$ cat config.mk
export PLATFORM = ihp-sg13g2
export DESIGN_NAME = uart_rx
export DESIGN_NICKNAME = d
export VERILOG_FILES = /design/src/rtl/uart_pkg.sv /design/src/rtl/uart_rx_sync.sv /design/src/rtl/uart_rx.sv
export SDC_FILE = /design/constraint.sdc
export NUM_CORES = 1
export LEC_CHECK = 0
export ABC_CLOCK_PERIOD_IN_PS = 3100
export BUFFER_PORTS_ARGS = -buffer_cell sg13g2_buf_2
export CAP_MARGIN = 20
export CORE_MARGIN = 22
export CORE_UTILIZATION = 63
export DETAILED_ROUTE_END_ITERATION = 10
export GPL_TIMING_DRIVEN = 0
export HOLD_SLACK_MARGIN = 0.15
export PLACE_DENSITY_LB_ADDON = 0.1
export SYNTH_ARGS = -nofsm -noshare
export SYNTH_HDL_FRONTEND = slang
export SYNTH_SLANG_ARGS = --single-unit
$ cat constraint.sdc
create_clock -name clk -period 3.1 [get_ports clk]
set_input_delay 0.62 -clock clk [delete_from_list [all_inputs] [get_ports clk]]
set_output_delay 0.62 -clock clk [all_outputs]
set_load 0.01 [all_outputs]
$ cat src/rtl/uart_pkg.sv
// uart_pkg: shared state type and constants for the UART receiver
package uart_pkg;
  localparam int UART_CLK_DIV_DEFAULT = 10417;
  localparam int UART_DATA_BITS = 8;
  typedef enum logic [2:0] {IDLE, START, DATA, PARITY, STOP, WAITHI} uart_rx_state_t;
endpackage

$ cat src/rtl/uart_rx_sync.sv
// uart_rx_sync: two-flop synchronizer for rxd plus previous-value flop for falling-edge detect
module uart_rx_sync (
  input  logic clk,
  input  logic rst,
  input  logic rxd,
  output logic line,
  output logic fall
);
  logic s1, prev;
  // flops reset high so the idle line level is assumed after reset
  always_ff @(posedge clk) {s1, line, prev} <= rst ? 3'b111 : {rxd, s1, line};
  assign fall = prev & ~line;
endmodule

$ cat src/rtl/uart_rx.sv
// uart_rx: 8N1 serial receiver with one-cycle valid/error pulses; define UART_RX_PARITY_EN for 8E1
module uart_rx
  import uart_pkg::*;
#(
  parameter int CLK_DIV = UART_CLK_DIV_DEFAULT,
  parameter int HALF = CLK_DIV / 2
) (
  input  logic                      clk,
  input  logic                      rst,
  input  logic                      rxd,
  output logic [UART_DATA_BITS-1:0] dout,
  output logic                      valid,
  output logic                      frame_err,
  output logic                      parity_err,
  output logic                      busy
);
  localparam int CW = $clog2(CLK_DIV);
  localparam int BW = $clog2(UART_DATA_BITS);
  localparam logic [CW-1:0] HM = CW'(HALF - 1);
  localparam logic [CW-1:0] FM = CW'(CLK_DIV - 1);
  localparam logic [BW-1:0] BM = BW'(UART_DATA_BITS - 1);
  uart_rx_state_t state, state_n;
  logic [CW-1:0] cnt, cnt_n;
  logic [BW-1:0] bits, bits_n;
  logic [UART_DATA_BITS-1:0] sh, sh_n, dout_n;
  logic valid_n, frame_err_n, line, fall, tick;
  uart_rx_sync u_sync (.clk, .rst, .rxd, .line, .fall);
  assign busy = state != IDLE;
  assign tick = cnt == FM;
`ifdef UART_RX_PARITY_EN
  logic par, par_n, parity_err_n;
  // parity mismatch flag held from the parity sample to the stop sample
  always_ff @(posedge clk) {par, parity_err} <= rst ? 2'b00 : {par_n, parity_err_n};
`else
  assign parity_err = 1'b0;
`endif
  // state, counters, shift register and registered status pulses
  always_ff @(posedge clk)
    if (rst) begin
      state <= IDLE;
      cnt <= '0;
      bits <= '0;
      sh <= '0;
      dout <= '0;
      valid <= 1'b0;
      frame_err <= 1'b0;
    end else begin
      state <= state_n;
      cnt <= cnt_n;
      bits <= bits_n;
      sh <= sh_n;
      dout <= dout_n;
      valid <= valid_n;
      frame_err <= frame_err_n;
    end
  // next-state: sample start at mid-bit, then every full bit period after that
  always_comb begin
    state_n = state;
    cnt_n = cnt + CW'(1);
    bits_n = bits;
    sh_n = sh;
    dout_n = dout;
    valid_n = 1'b0;
    frame_err_n = 1'b0;
`ifdef UART_RX_PARITY_EN
    par_n = par;
    parity_err_n = 1'b0;
`endif
    case (state)
      IDLE: begin
        cnt_n = '0;
        state_n = fall ? START : IDLE;
      end
      START: if (cnt == HM) begin
        cnt_n = '0;
        bits_n = '0;
        state_n = line ? IDLE : DATA;
      end
      DATA: if (tick) begin
        cnt_n = '0;
        sh_n = {line, sh[UART_DATA_BITS-1:1]};
        bits_n = bits + BW'(1);
`ifdef UART_RX_PARITY_EN
        state_n = bits == BM ? PARITY : DATA;
`else
        state_n = bits == BM ? STOP : DATA;
`endif
      end
`ifdef UART_RX_PARITY_EN
      PARITY: if (tick) begin
        cnt_n = '0;
        par_n = line != ^sh;
        state_n = STOP;
      end
`endif
      STOP: if (tick) begin
        cnt_n = '0;
        state_n = line ? IDLE : WAITHI;
        frame_err_n = !line;
`ifdef UART_RX_PARITY_EN
        parity_err_n = line & par;
        valid_n = line & !par;
`else
        valid_n = line;
`endif
        dout_n = valid_n ? sh : dout;
      end
      WAITHI: begin
        cnt_n = '0;
        state_n = line ? IDLE : WAITHI;
      end
      default: state_n = IDLE;
    endcase
  end
endmodule

$ cat ihp-sg13g2_excerpts/config.mk
# Some lines of ihp-sg13g2/config.mk
# The design's config.mk overrides what is set with ?=.
export DONT_USE_CELLS += \
sg13g2_lgcp_1 \
sg13g2_sighold \
sg13g2_slgcp_1 \
sg13g2_dfrbp_2
export CORE_MARGIN ?= 17.5
export PLACE_DENSITY ?= 0.65
export MIN_ROUTING_LAYER    ?= Metal2
export MAX_ROUTING_LAYER    ?= Metal5
$ cat ihp-sg13g2_excerpts/tech.lef
# Some lines of ihp-sg13g2/lef/sg13g2_tech.lef
LAYER Metal1
  TYPE ROUTING ;
  DIRECTION HORIZONTAL ;
  PITCH 0.42 ;
  WIDTH 0.16 ;
END Metal1
LAYER Metal2
  TYPE ROUTING ;
  DIRECTION VERTICAL ;
  PITCH 0.48 ;
  WIDTH 0.20 ;
END Metal2
LAYER Metal3
  TYPE ROUTING ;
  DIRECTION HORIZONTAL ;
  PITCH 0.42 ;
  WIDTH 0.20 ;
END Metal3
LAYER Metal4
  TYPE ROUTING ;
  DIRECTION VERTICAL ;
  PITCH 0.48 ;
  WIDTH 0.20 ;
END Metal4
LAYER Metal5
  TYPE ROUTING ;
  DIRECTION HORIZONTAL ;
  PITCH 0.42 ;
  WIDTH 0.20 ;
END Metal5
# Some lines of ihp-sg13g2/lef/sg13g2_stdcell.lef
SITE CoreSite
  CLASS CORE ;
  SIZE 0.48 BY 3.78 ;
END CoreSite
$ cat ihp-sg13g2_excerpts/setRC.tcl
# Some lines of ihp-sg13g2/setRC.tcl
# Resistance in kohm and capacitance in pF, per um of wire. Final timing uses extracted values instead.
set_layer_rc -layer Metal2 -resistance 2.53519E-03 -capacitance 1.69121E-04
set_layer_rc -layer Metal3 -resistance 1.54329E-03 -capacitance 1.82832E-04
set_layer_rc -layer Metal4 -resistance 6.31424E-04 -capacitance 1.66454E-04
set_layer_rc -layer Metal5 -resistance 6.84051E-04 -capacitance 8.57431E-05
set_wire_rc -signal -resistance 2.07259E-03 -capacitance 1.73072E-04
set_wire_rc -clock -resistance 2.48603E-03 -capacitance 1.44812E-04
$ cat ihp-sg13g2_excerpts/cells.lib
/* Parts of the Liberty data used for synthesis and timing (excerpt, values as in the source).
   Cells: for some kinds of gate, the type with the most total area after synthesis of run 1. It
   also covers part of the worst setup path after synthesis of run 1. Delay tables are given for
   some arcs of that path. Everything else is left out. */
/* ihp-sg13g2/lib/sg13g2_stdcell_typ_1p20V_25C.lib */
library (sg13g2_stdcell_typ_1p20V_25C) {
  delay_model : table_lookup;
  capacitive_load_unit (1,pf);
  leakage_power_unit : "1pW";
  time_unit : "1ns";
  voltage_unit : "1V";
  input_threshold_pct_fall : 50;
  input_threshold_pct_rise : 50;
  nom_temperature : 25;
  nom_voltage : 1.2;
  output_threshold_pct_fall : 50;
  output_threshold_pct_rise : 50;
  slew_lower_threshold_pct_fall : 20;
  slew_lower_threshold_pct_rise : 20;
  slew_upper_threshold_pct_fall : 80;
  slew_upper_threshold_pct_rise : 80;
  operating_conditions (sg13g2_stdcell_typ_1p20V_25C) {
    process : 1;
    temperature : 25;
    voltage : 1.2;
  }
  lu_table_template (TIMING_DELAY_7x7ds1) {
    variable_1 : input_net_transition;
    variable_2 : total_output_net_capacitance;
  }
  cell (sg13g2_a21oi_1) {
    area : 9.072;
    cell_leakage_power : 114.477;
    pin (Y) {
      direction : "output";
      function : "!((A1*A2)+B1)";
      max_capacitance : 0.3;
    }
    pin (A1) {
      direction : "input";
      capacitance : 0.00301392;
    }
    pin (A2) {
      direction : "input";
      capacitance : 0.00304949;
    }
    pin (B1) {
      direction : "input";
      capacitance : 0.00287829;
    }
  }
  cell (sg13g2_dfrbpq_1) {
    area : 48.9888;
    cell_leakage_power : 510.516;
    pin (Q) {
      direction : "output";
      function : "IQ";
      max_capacitance : 0.3;
    }
    pin (CLK) {
      direction : "input";
      capacitance : 0.00276968;
    }
    pin (D) {
      direction : "input";
      capacitance : 0.00141962;
    }
    pin (RESET_B) {
      direction : "input";
      capacitance : 0.00508666;
    }
    ff (IQ,IQN) {
      clear : "RESET_B'";
      clocked_on : "CLK";
      next_state : "D";
    }
  }
  cell (sg13g2_nand2b_1) {
    area : 9.072;
    cell_leakage_power : 128.618;
    pin (Y) {
      direction : "output";
      function : "!(!A_N*B)";
      max_capacitance : 0.3;
    }
    pin (A_N) {
      direction : "input";
      capacitance : 0.00224218;
    }
    pin (B) {
      direction : "input";
      capacitance : 0.00302537;
    }
  }
  cell (sg13g2_nand4_1) {
    area : 10.8864;
    pin (Y) {
      direction : "output";
      function : "!(A*B*C*D)";
      max_capacitance : 0.3;
      timing () {
        related_pin : "C";
        timing_sense : negative_unate;
        timing_type : combinational;
        cell_fall (TIMING_DELAY_7x7ds1) {
          index_1 ("0.0186, 0.0966, 0.174, 0.3294, 0.6408, 1.263, 2.5074");
          index_2 ("0.001, 0.0234, 0.039, 0.0648, 0.108, 0.18, 0.3");
          values ( \
            "0.0791897, 0.257114, 0.379621, 0.581898, 0.920276, 1.48483, 2.42468", \
            "0.10484, 0.287102, 0.410026, 0.612881, 0.951772, 1.51633, 2.45636", \
            "0.122763, 0.31317, 0.436788, 0.639716, 0.978718, 1.5433, 2.48382", \
            "0.149237, 0.359991, 0.487556, 0.692292, 1.03187, 1.59691, 2.53813", \
            "0.184844, 0.43981, 0.57861, 0.793643, 1.13878, 1.70466, 2.64554", \
            "0.231357, 0.56474, 0.728882, 0.968928, 1.3381, 1.91894, 2.86522", \
            "0.305536, 0.750595, 0.96008, 1.24848, 1.67121, 2.30329, 3.28792" \
          );
        }
      }
    }
    pin (A) {
      direction : "input";
      capacitance : 0.00287103;
    }
    pin (B) {
      direction : "input";
      capacitance : 0.00301034;
    }
    pin (C) {
      direction : "input";
      capacitance : 0.00302907;
    }
    pin (D) {
      direction : "input";
      capacitance : 0.00299934;
    }
  }
  cell (sg13g2_nor2_1) {
    area : 7.2576;
    cell_leakage_power : 82.9235;
    pin (Y) {
      direction : "output";
      function : "!(A+B)";
      max_capacitance : 0.3;
    }
    pin (A) {
      direction : "input";
      capacitance : 0.00304068;
    }
    pin (B) {
      direction : "input";
      capacitance : 0.00291906;
    }
  }
  cell (sg13g2_nor4_1) {
    area : 10.8864;
    pin (Y) {
      direction : "output";
      function : "!(A+B+C+D)";
      max_capacitance : 0.3;
      timing () {
        related_pin : "B";
        timing_sense : negative_unate;
        timing_type : combinational;
        cell_rise (TIMING_DELAY_7x7ds1) {
          index_1 ("0.0186, 0.0966, 0.174, 0.3294, 0.6408, 1.263, 2.5074");
          index_2 ("0.001, 0.0234, 0.039, 0.0648, 0.108, 0.18, 0.3");
          values ( \
            "0.110973, 0.377816, 0.561058, 0.863887, 1.37066, 2.21586, 3.62286", \
            "0.136035, 0.404107, 0.587948, 0.891238, 1.39861, 2.24406, 3.65119", \
            "0.152795, 0.425111, 0.609337, 0.912966, 1.42021, 2.26533, 3.6744", \
            "0.176436, 0.465207, 0.650311, 0.954239, 1.46609, 2.30749, 3.71512", \
            "0.20601, 0.536736, 0.730395, 1.03846, 1.54689, 2.39279, 3.80151", \
            "0.242056, 0.649116, 0.865109, 1.19216, 1.71385, 2.56176, 3.97013", \
            "0.303205, 0.820733, 1.07775, 1.44935, 2.01475, 2.89457, 4.31428" \
          );
        }
      }
    }
    pin (A) {
      direction : "input";
      capacitance : 0.00298675;
    }
    pin (B) {
      direction : "input";
      capacitance : 0.003003;
    }
    pin (C) {
      direction : "input";
      capacitance : 0.00297233;
    }
    pin (D) {
      direction : "input";
      capacitance : 0.00283259;
    }
  }
  cell (sg13g2_xnor2_1) {
    area : 14.5152;
    cell_leakage_power : 194.767;
    pin (Y) {
      direction : "output";
      function : "!(A^B)";
      max_capacitance : 0.3;
    }
    pin (A) {
      direction : "input";
      capacitance : 0.00562179;
    }
    pin (B) {
      direction : "input";
      capacitance : 0.00508831;
    }
  }
}
-- Word-level counts from Yosys, hierarchy flattened
Cells that the tools add are included.
- logic and storage cells: 51
- bits in registers: 41
- input bits: 3
- output and inout bits: 12
- reduce and logical (&&, ||, !) cells: 11
- muxes and demuxes: 14
- add/subtract/negate cells: 2
- bitwise logic cells: 4
- equality and inequality tests: 10
- operators with widths (cell ; count):
    14-bit one-hot mux with 3 select lines ; 1
    14-bit 2-to-1 mux ; 2
    3-bit 2-to-1 mux ; 7
    3-bit one-hot mux with 5 select lines ; 1
    14-bit by 1-bit adder with 14-bit output (second input constant) ; 1
    14-bit by 13-bit == test with 1-bit output (second input constant) ; 1
    14-bit == test (second input constant) ; 1
    3-bit == test (second input constant) ; 3
    3-bit AND reduction ; 3
    2-bit inequality test (second input constant) ; 3
    3-bit one-hot mux with 2 select lines ; 1
    2-bit OR reduction ; 2
    3-bit by 1-bit adder with 3-bit output (second input constant) ; 1
    3-bit by 1-bit == test with 1-bit output (second input constant) ; 1
    3-bit by 2-bit == test with 1-bit output (second input constant) ; 1
    3-bit logical NOT ; 1
    1-bit NOT ; 3
    3-bit nonzero test ; 1
    3-bit OR reduction ; 1
    2-bit 2-to-1 mux ; 1
    2-bit AND reduction ; 1
    2-bit nonzero test ; 1
    1-bit bitwise AND ; 1
    1-bit logical NOT ; 1
    1-bit 2-to-1 mux ; 1

-- Depth between registers and ports, before layout
Gate-level depths: netlist of run 1.
- depth in word-level cells: 4
- gate-level depth with buffers: 7
- depth with buffers taken out: 5

-- Hierarchy
A second synthesis of run 1 with hierarchy kept.
- cell total of the unflattened synthesis: 217
- area, all modules: 3661.4 µm²
- modules (own cells, without submodules) (module ; seq. area each (µm²) ; cells an instance ; times used ; area each (µm²)):
    uart_rx ; 1861.6 ; 209 ; 1 ; 3470.9
    uart_rx_sync ; 147.0 ; 8 ; 1 ; 190.5

-- Least setup slack after synthesis of run 1
No wires, ideal clock.
- path kind: reg-to-reg
- from: register cnt[0]
- to: register cnt[13]
- library setup time: 0.121 ns
- slack: 1.898 ns
- buffers on the path: 0
- period minus slack after synthesis: 1.202 ns
- data arrival time: 1.081 ns
- cell stages (with the launch flop): 6
- data required time: 2.979 ns
- path through: dfrbpq_1 nand3_1 nor4_1 nand4_1 xnor2_1 nor2_1
- cells in the longest elaborated chain, start to end: 3
- elaborated cells between the ends (all ways): 6
- those cells by class: add/sub: 1; eq/ne: 2; mux: 3
- RTL lines (element ; RTL line ; text):
    start, declared ; uart_rx.sv:23 ; logic [CW-1:0] cnt, cnt_n;
    start signal, assigned ; uart_rx.sv:49 ; cnt <= cnt_n;
    14-bit by 1-bit adder with 14-bit output, or another cell as far along ; uart_rx.sv:59 ; cnt_n = cnt + CW'(1);
    14-bit 2-to-1 mux, on equally long branches ; uart_rx.sv:79, uart_rx.sv:96, uart_rx.sv:74 ;
    14-bit one-hot mux with 3 select lines (*) ; uart_rx.sv:69 ; case (state)
Every way passes the cells marked *; elsewhere a longest branch is shown, timed or not.
A chain may end at the register's enable or synchronous reset.

-- Final worst setup path of run 1
- from: register cnt[4]
- to: register dout[7]
- cells in the longest elaborated chain, start to end: 2
- RTL lines (element ; RTL line ; text):
    14-bit == test ; uart_rx.sv:29 ; assign tick = cnt == FM;
    3-bit AND reduction (no line) ; -- ;
    end signal, assigned ; uart_rx.sv:52 ; dout <= dout_n;
    end, declared ; uart_rx.sv:11 ; output logic [UART_DATA_BITS-1:0] dout,
No other way between the ends.

-- Cells and area after synthesis of run 1, for the excerpt's cell types
- cells by type (library cell ; count ; total area (µm²)):
    dfrbpq_1 ; 41 ; 2008.5
    a21oi_1 ; 23 ; 208.7
    nand2b_1 ; 22 ; 199.6
    xnor2_1 ; 10 ; 145.2
    nor2_1 ; 19 ; 137.9
    nand4_1 ; 5 ; 54.4
    nor4_1 ; 3 ; 32.7
    types not in the excerpt (21) ; 96 ; 872.7
    all cells ; 219 ; 3659.6

-- Slew, load and delay along the worst setup path after synthesis of run 1
No wires, ideal clock.
- path kind: reg-to-reg
- clock arrival at the launching flip-flop: 0.0000 ns
- arcs (library cell ; pins ; edges ; input transition (ns) ; load capacitance (pF) ; arc delay (ns)):
    dfrbpq_1 ; CLK -> Q ; rise -> rise ; 0.0000 ; 0.0204 ; 0.2038
    nand3_1 ; A -> Y ; rise -> fall ; 0.0916 ; 0.0172 ; 0.1738
    nor4_1 ; B -> Y ; fall -> rise ; 0.1672 ; 0.0174 ; 0.3503
    nand4_1 ; C -> Y ; rise -> fall ; 0.3484 ; 0.0051 ; 0.1902
    xnor2_1 ; B -> Y ; fall -> fall ; 0.1238 ; 0.0028 ; 0.1190
    nor2_1 ; B -> Y ; fall -> rise ; 0.0405 ; 0.0014 ; 0.0444
- data arrival time: 1.0814 ns
- data required time: 2.9793 ns
- slack: 1.8979 ns

==> results by group, run 1 <==
Power and ir drop
  • P per Cell Area: 226 nW/um^2
  • Peak VDD IR: ~2.5 mV
  • Leak Pwr: 0.0873 uW
  • Total Power: between 900 and 1000 uW

Drt
  • ANT nets after route: 0
  • Drt first pass iters: 4
  • Starting DRT DRC Count: just over 40
  • DRT Metal2 WL: 3180 um
  • Routed via count: 1521
  • DR WL Metal4: 58 um
  • Final wirelength: 5510 um
  • Via density per instance: between 5 and 6
  • WL/cell: 18.6 um
  • # DRC: 0
  • Metal3 wire length: roughly 2300 um

STA
  • Worst slew pin tran: around 0.44 ns
  • # setup viols final: 0
  • Clock skew: 0.00270 ns
  • Final slew viol count: 0
  • Unrepaired setup endpoints after global routing: no
  • Hold Violations, Final: 0
  • FMAX: a little under 600 MHz
  • Max-fanout violation count: 0
  • Min cycle time layout: between 1.5 and 2 ns
  • Setup_tns: 0 ns
  • Max transition margin: between 80% and 90%
  • Final period util: ~54%

CTS
  • Clk buf depth: 2
  • CTS HTree Levels: 3
  • CTS root buf: buf_4
  • Clk slew on worst S/H paths: 0.04 ns
  • # hold bufs at CTS: 0
  • Post-CTS setup buffers: 0
  • CTS Sinks: 41
  • CTS buffer count: 9
  • Worst-Skew Late Latency: 0.22 ns
  • # resized after CTS: 0
  • CTS tree: done

Worst setup path
  • Crit path max fanout: 8
  • Required time of the critical path: 3.20 ns
  • Crit path from: cnt[4]
  • Sum of buffers and inverters on the critical path: 2
  • RR Startpoint: cnt[4]
  • Delay-heaviest family, CP: simple AND/OR/NAND/NOR gates
  • Crit start category: register
  • FF-to-FF setup slack: ~1.4 ns
  • CP max-delay cell: nor4_2
  • WP data arrival: 1.78 ns
  • Max incr delay on CP: between 0.4 and 0.5 ns
  • Crit. End Element: register
  • Crit Path Class: reg2reg
  • Cells along the critical path: nor2b_2 > nand4_1 > nor4_2 > buf_8 > buf_1 > nand2b_1 > a21oi_1

Yosys
  • Complex-gate fraction of the synthesized area: approximately 8.7%
  • Mux share of post-synthesis cell area: 0%
  • Area leader, netlist: dfrbpq_1
  • Synth top cells by count: dfrbpq_1 (41), nand2_1 (27), a21oi_1 (23), nand2b_1 (22), nor2_1 (19)
  • Largest family of logic cells by synthesized area: simple AND/OR/NAND/NOR gates
  • Count leader, synth: dfrbpq_1
  • Avg Cell Area, Syn: approximately 17 sq um
  • Post-Syn Area: approximately 3700 sq um
  • Synth warn: 1
  • Synth Register Bits: 41
  • Simple-Gate Fraction of Synth Area: 26.7%
  • Synth Flop Type: dfrbpq_1
  • Post-synthesis xor/xnor area fraction: 5.95%
  • Area share of the largest cell type after synthesis: 54.9%
  • Sequential-to-total area share from yosys stat: between 50 and 60%
  • Syn Inst Count: 219
  • Ranking of synthesized cells by area: dfrbpq_1 (55%), a21oi_1 (5.7%), nand2b_1 (5.5%)
  • Synth unique cells: 28

Cells and area
  • Layout area overhead: 17.4%
  • Nets: 294
  • ANT cells: 0
  • Ratio of cells with drive above 1 in the final layout: between 9 and 10%

Die
  • Row count: 19
  • Die H: approximately 120 um
  • Initial Util: between 60% and 70%
  • Die W: roughly 120 um
  • DIE AREA: ~14000 sq um
  • Core area: between 5000 and 6000 sq um
  • Well Taps: 0
  • I/O pins: 15

Placement
  • Port Buffers: 13
  • GPL Wtd Cong: 0.458
  • DP Wirelength: about 4300 um

Flow run
  • Max-capacitance violation count: 0

Global routing
  • Number of global-route vias before repair: between 1500 and 2000
  • First-pass GRT wire length: ~9000 um
  • Largest net degree at the start of global routing: 9
  • Initial antenna violation count: 0
  • Remaining Overflow, GRT: 0
  • Total track usage: ~5.7%

Status
  • Outcome: finished, final reports clean

Min path
  • Hold Startpoint: u_sync.s1
  • Min-Delay Path Class: reg2reg
-- placed cells by master, fill, tap and decap left out --
cell type / count
inv_1: 14
buf_2: 15
nand2_1: 27
a22oi_1: 1
nor2_1: 19
and2_1: 7
nand3b_1: 1
nor2b_2: 1
xnor2_1: 10
dfrbpq_1: 41
buf_1: 14
nor4_1: 3
nand3_1: 4
nor4_2: 1
a21oi_1: 23
nor3_1: 6
or2_1: 5
and4_1: 1
tiehi: 41
buf_4: 9
and3_1: 1
nand4_1: 5
xor2_1: 5
o21ai_1: 4
a21o_1: 5
nand2b_1: 22
nor2b_1: 9
buf_8: 1
tielo: 1
-- registers in the layout, indices dropped and copies added, names as in the netlist --
name and count:
cnt 14, valid 1, frame_err 1, u_sync.s1 1, dout 8, u_sync.line 1
sh 8, u_sync.prev 1, state 3, bits 3
-- worst reg2reg max path, stage delays in order, from the launching register on --
cell      delay, ns
dfrbpq_1       0.23
nor2b_2        0.14
nand4_1        0.26
nor4_2         0.43
buf_8          0.17
buf_1          0.16
nand2b_1       0.11
a21oi_1        0.06
-- final timing paths --
| kind | endpoint | cells after the start |
|---|---|---|
| max | dout[7] | 7 |
| min | u_sync.line | 1 |
| max reg2reg | dout[7] | 7 |
| min reg2reg | u_sync.line | 1 |
-- logic make-up after synthesis --
kind of cell    Yosys count
buf+inv                  16
other cells               2
simple gates            112
compound gates           33
flops                    41
xor+xnor                 15
-- layout make-up --
class                           instances  area (sq um)
Sequential cell                        41          2010
Inverter                                7          38.1
Clock inverter                          7          38.1
Clock buffer                            9           131
Fill cell                             245          1150
Timing Repair Buffer                   21           176
Buffer                                  9          85.3
Tie cell                               42           305
Multi-Input combinational cell        160          1510
-- power by group --
group / internal [uW] / switching, uW
Sequential: 713 / 1.96
Clock: 113 / 121
Combinational: 6.98 / 15.9
-- metrics by stage --
step | util (%) | cell area [sq um] | hold slack [ns] | std cells | setup WS, ns
floorplan | - | 3950 | 0.266 | 259 | 1.90
global placement | 74.7 | 4070 | 0.270 | 272 | 1.63
detailed placement | 75.7 | 4130 | 0.273 | 280 | 1.43
CTS | 78.8 | 4290 | 0.289 | 296 | 1.40
global route | 78.8 | 4290 | 0.310 | 296 | 1.27
finish | 78.8 | 4290 | 0.289 | 296 | 1.42
-- metal layers --
layer	up-vias	part of all wire, %	global-route usage [%]
Metal1	854	-	-
Metal2	653	58	15.6
Metal3	14	41	8.14
Metal4	0	1.1	0
Metal5	-	0	0
Note: power is estimated with default switching activity, not from simulation.
==> run 2, diff against run 1 <==
--- a/config.mk
+++ b/config.mk
@@ -5,11 +5,11 @@
 export SDC_FILE = /design/constraint.sdc
 export NUM_CORES = 1
 export LEC_CHECK = 0
-export ABC_CLOCK_PERIOD_IN_PS = 3100
+export ABC_CLOCK_PERIOD_IN_PS = 1600
 export BUFFER_PORTS_ARGS = -buffer_cell sg13g2_buf_2
 export CAP_MARGIN = 20
 export CORE_MARGIN = 22
-export CORE_UTILIZATION = 63
+export CORE_UTILIZATION = 59
 export DETAILED_ROUTE_END_ITERATION = 10
 export GPL_TIMING_DRIVEN = 0
 export HOLD_SLACK_MARGIN = 0.15
==> constraint.sdc (replaced) <==
create_clock -name clk -period 1.6 [get_ports clk]
set_input_delay 0.32 -clock clk [delete_from_list [all_inputs] [get_ports clk]]
set_output_delay 0.32 -clock clk [all_outputs]
set_load 0.01 [all_outputs]
==> run 2 against run 1 <==
Effect of this change:
- critical path type unchanged
- worst hold slack lost 0.020 ns
- final cell count is 1.0% higher
- combinational power grew 91%
- clock-buffer cell count is the same
- die area up 4.3%
- clock power is 89% higher
- total power up 93%
- first-iteration DRC count increased by 4.9%
==> results by group, run 2 (synthesis results as in run 1) <==
Die
  • Core area: roughly 5900 sq um
  • I/O pins: 15
  • Well Taps: 0
  • Die W: 123 um
  • Row count: 20
  • Initial Util: between 60% and 70%
  • Die H: around 120 um
  • DIE AREA: approximately 15000 sq um

CTS
  • CTS buffer count: 9
  • Worst-Skew Late Latency: between 0.2 and 0.25 ns
  • CTS tree: done
  • Clk slew on worst S/H paths: about 0.05 ns
  • Clk buf depth: 2
  • CTS HTree Levels: 3
  • CTS root buf: buf_4
  • CTS Sinks: between 40 and 50

Power and ir drop
  • Leak Pwr: 0.114 uW
  • P per Cell Area: around 430 nW/um^2
  • Peak VDD IR: roughly 8 mV

Global routing
  • Largest net degree at the start of global routing: 9
  • Remaining Overflow, GRT: 0
  • Total track usage: 5.30%
  • First-pass GRT wire length: 9090 um
  • Initial antenna violation count: 0
  • Number of global-route vias before repair: 1528

Drt
  • # DRC: 0
  • ANT nets after route: 0
  • Final wirelength: 5550 um
  • Drt first pass iters: 4
  • Starting DRT DRC Count: 43
  • Via density per instance: between 5 and 6
  • Routed via count: around 1500
  • WL/cell: around 19 um

Worst setup path
  • Crit Path Class: reg2reg
  • Cells along the critical path: buf_1 > buf_1 > inv_1 > nand2_1 > nor4_2 > buf_8 > buf_1 > nand2_1 > a21oi_1
  • Required time of the critical path: approximately 1.7 ns
  • WP data arrival: 1.54 ns
  • Most frequent CP cell: buf_1
  • Crit start category: register
  • CP max-delay cell: nor4_2
  • FF-to-FF setup slack: 0.15 ns
  • Crit. End Element: register
  • Max incr delay on CP: between 0.2 and 0.25 ns
  • Crit path max fanout: 8

Placement
  • Placement Cell Area: ~4100 sq um
  • DP Wirelength: roughly 4300 um
  • GPL Wtd Cong: around 0.48
  • Port Buffers: 13

Cells and area
  • Area of the multi-input gates: roughly 1500 sq um
  • Max reg flops: 14
  • Final Instance Area: about 4300 sq um
  • Ratio of cells with drive above 1 in the final layout: 10.4%
  • ANT cells: 0
  • Storage cell area: 2010 sq um
  • Layout area overhead: 18.7%
  • Largest register by flop count: cnt
  • Most frequent cells in the layout: dfrbpq_1 (41), tiehi (41), nand2_1 (27)
  • Biggest regs: cnt x14, dout x8, sh x8
  • Nets: roughly 300
  • Final Util: ~73%
  • Fillcell total: ~280

STA
  • Hold Violations, Final: 0
  • Unrepaired setup endpoints after global routing: no
  • Final slew viol count: 0
  • Max-fanout violation count: 0
  • Worst slew pin tran: around 0.26 ns
  • Clock skew: about 0.0063 ns
  • Min cycle time layout: about 1.5 ns
  • Final period util: about nine tenths
  • # setup viols final: 0
  • Max transition margin: about nine tenths
  • FMAX: between 600 and 700 MHz

Status
  • Outcome: finished, final reports clean

Min path
  • Min-Delay Path Class: in2reg

Flow run
  • Max-capacitance violation count: 0
[run 2: cell count changes in the layout (fill, tap and decap cells not counted)]
cell     before  now
nor2b_1       9    8
nor2b_2       1    2
buf_1        14   15
nor4_2        1    2
buf_4         9   11
nor4_1        3    2
[run 2: worst paths after layout]
kind,start,end,cells after the start
worst max-delay path,state[1],dout[6],9
worst max register to register,state[1],dout[6],9
worst min-delay path,rxd,u_sync.s1,2
worst min register to register,u_sync.s1,u_sync.line,1
[run 2: routing by layer]
layer	vias to the layer above	global-route usage (%)	wire length [um]
Metal1	867	-	-
Metal2	651	12.9	2940
Metal3	25	8.81	2530
Metal4	0	0	82
Metal5	-	0	0
[run 2: repair_timing]
action,in CTS,in global routing
resized for setup,0,2
hold buffers,0,0
setup endpoints to repair,7,9
setup buffers,1,2
pin swaps,1,3
[run 2: per-stage QoR]
stage          total power (uW)  worst slack [ns]  instances  TNS, ns  hold WS (ns)
4_1_cts                    1890             0.103        297        0         0.265
2_1_floorplan              1430             0.398        259        0         0.266
5_1_grt                    1940            0.0186        299        0         0.253
6_report                   1870             0.146        299        0         0.269
3_3_place_gp               1440            0.0653        272        0         0.274
3_5_place_dp               1440            -0.107        280   -0.609         0.273
[run 2: where the power goes]
group	switching (uW)	internal (uW)
logic	30.3	13.5
registers	4.02	1380
clock network	225	219
[run 2: layout make-up]
class                      count  area share (%)
sequential                    41            46.2
multi-input combinational    160            35.2
tie                           42            7.01
timing repair buffer          24            4.89
clock buffer                   9            3.01
buffer                         9            1.96
clock inverter                 7           0.877
inverter                       7           0.877
[run 2: worst max-delay path, delay by kind of cell, from the launching register on]
family                 cells  cell delay (ns)
DFF                        1             0.18
buffers and inverters      5             0.66
and+or+nand+nor            3             0.41
AOI/OAI and AO/OA          1             0.08
==> run 3, diff against run 2 <==
--- a/config.mk
+++ b/config.mk
@@ -13,6 +13,7 @@
 export DETAILED_ROUTE_END_ITERATION = 10
 export GPL_TIMING_DRIVEN = 0
 export HOLD_SLACK_MARGIN = 0.15
+export MAX_ROUTING_LAYER = Metal4
 export PLACE_DENSITY_LB_ADDON = 0.1
 export SYNTH_ARGS = -nofsm -noshare
 export SYNTH_HDL_FRONTEND = slang
==> run 3 against run 2 <==
Effect of this change:
- critical path type unchanged
- clock power hardly changed
- sequential cell count stayed put
- sequential share of layout area stayed put
- critical path depth stayed put
- utilization stayed put
- clock-buffer cell count stayed put
==> results by group, run 3 (synthesis results as in run 1) <==
Min path
  • Hold Startpoint: rxd
  • Min-Delay Path Class: in2reg

Die
  • Die W: ~120 um
  • DIE AREA: between 15000 and 20000 sq um
  • Row count: 20
  • I/O pins: 15
  • Core area: a little under 6000 sq um
  • Initial Util: about three fifths
  • Die H: ~120 um
  • Well Taps: 0

Worst setup path
  • Crit path max fanout: 8
  • Crit path from: state[1]
  • RR Startpoint: state[1]
  • WP data arrival: 1.52 ns
  • Crit start category: register
  • Required time of the critical path: ~1.7 ns
  • Crit. End Element: register
  • Crit Path Class: reg2reg

CTS
  • Clk slew on worst S/H paths: ~0.05 ns
  • Worst-Skew Late Latency: 0.22 ns
  • CTS Sinks: between 40 and 50
  • CTS buffer count: 9
  • Clk buf depth: 2
  • CTS HTree Levels: 3
  • CTS tree: done
  • CTS root buf: buf_4

STA
  • # setup viols final: 0
  • Unrepaired setup endpoints after global routing: no
  • Final period util: roughly nine tenths
  • Final slew viol count: 0
  • FMAX: around 700 MHz
  • Worst slew pin tran: 0.259 ns
  • Max transition margin: between 80% and 90%
  • Clock skew: approximately 0.0051 ns
  • Hold Violations, Final: 0
  • Max-fanout violation count: 0
  • Min cycle time layout: between 1 and 1.5 ns

Cells and area
  • Ratio of cells with drive above 1 in the final layout: between 10% and 20%
  • Biggest regs: cnt x14, dout x8, sh x8
  • Max reg flops: 14
  • Final Instance Area: around 4300 sq um
  • Largest register by flop count: cnt
  • Nets: between 200 and 300
  • ANT cells: 0
  • Layout area overhead: 18.7%
  • Most frequent cells in the layout: dfrbpq_1 (41), tiehi (41), nand2_1 (27)

Placement
  • Port Buffers: 13
  • GPL Wtd Cong: ~0.6
  • Placement Cell Area: a little over 4000 sq um
  • DP Wirelength: approximately 4300 um

Global routing
  • First-pass GRT wire length: roughly 9100 um
  • Number of global-route vias before repair: roughly 1500
  • Total track usage: under 10%
  • Initial antenna violation count: 0
  • Remaining Overflow, GRT: 0
  • Largest net degree at the start of global routing: 9

Drt
  • WL/cell: about 19 um
  • Final wirelength: ~5500 um
  • Routed via count: approximately 1500
  • Drt first pass iters: 4
  • ANT nets after route: 0
  • DRT Metal2 WL: 2900 um
  • Via density per instance: approximately 5.1
  • Starting DRT DRC Count: between 60 and 70
  • DR WL Metal4: ~140 um
  • Metal3 wire length: 2510 um
  • # DRC: 0

Power and ir drop
  • Peak VDD IR: 7.84 mV
  • Total Power: ~1900 uW
  • P per Cell Area: 431 nW/um^2
  • Leak Pwr: 0.114 uW

Flow run
  • Max-capacitance violation count: 0

Status
  • Outcome: finished, final reports clean
-- run 3: routing by layer --
metal   vias up  track usage, %  part of all wire [%]
Metal4        0               0                   2.5
Metal5        -               -                     0
Metal3       30            8.83                    45
Metal2      633            12.9                    52
Metal1      867               -                     -
-- run 3: repair_timing --
item                                    in CTS  in global routing
resized for setup                            0                  2
pin swaps                                    1                  3
endpoints found under the setup margin       7                  9
hold buffers                                 0                  0
setup buffers                                1                  2
-- run 3: stage by stage --
step	setup WS [ns]	cells	hold WS [ns]	TNS (ns)	util, %
after detailed placement	-0.107	280	0.273	-0.609	69.8
after global placement	0.0653	272	0.274	0	68.8
after global routing	0.0176	299	0.252	0	73.5
after CTS	0.103	297	0.265	0	72.7
after floorplan	0.398	259	0.266	0	-
final	0.169	299	0.269	0	73.5
-- run 3: cell type report --
| class | count | area, sq um |
|---|---|---|
| Buffer | 9 | 85.3 |
| Clock buffer | 9 | 131 |
| Clock inverter | 7 | 38.1 |
| Fill cell | 283 | 1570 |
| Inverter | 7 | 38.1 |
| Multi-Input combinational cell | 160 | 1530 |
| Sequential cell | 41 | 2010 |
| Tie cell | 42 | 305 |
| Timing Repair Buffer | 24 | 212 |
-- run 3: report_power, final --
part	internal (uW)	switching [uW]
clock	219	225
sequential	1380	4.03
combinational	13.5	30.2
-- run 3: worst paths after layout --
| check | to | slack [ns] | depth (start not counted) |
|---|---|---|---|
| max | dout[6] | 0.17 | 9 |
| min | u_sync.s1 | 0.27 | 2 |
| max reg2reg | dout[6] | 0.17 | 9 |
| min reg2reg | u_sync.line | 0.29 | 1 |
-- run 3: critical path, stage by stage, from the launching register on --
cell	delay, ns
dfrbpq_1	0.18
buf_1	0.08
buf_1	0.14
inv_1	0.14
nand2_1	0.08
nor4_2	0.23
buf_8	0.13
buf_1	0.16
nand2_1	0.09
a21oi_1	0.08
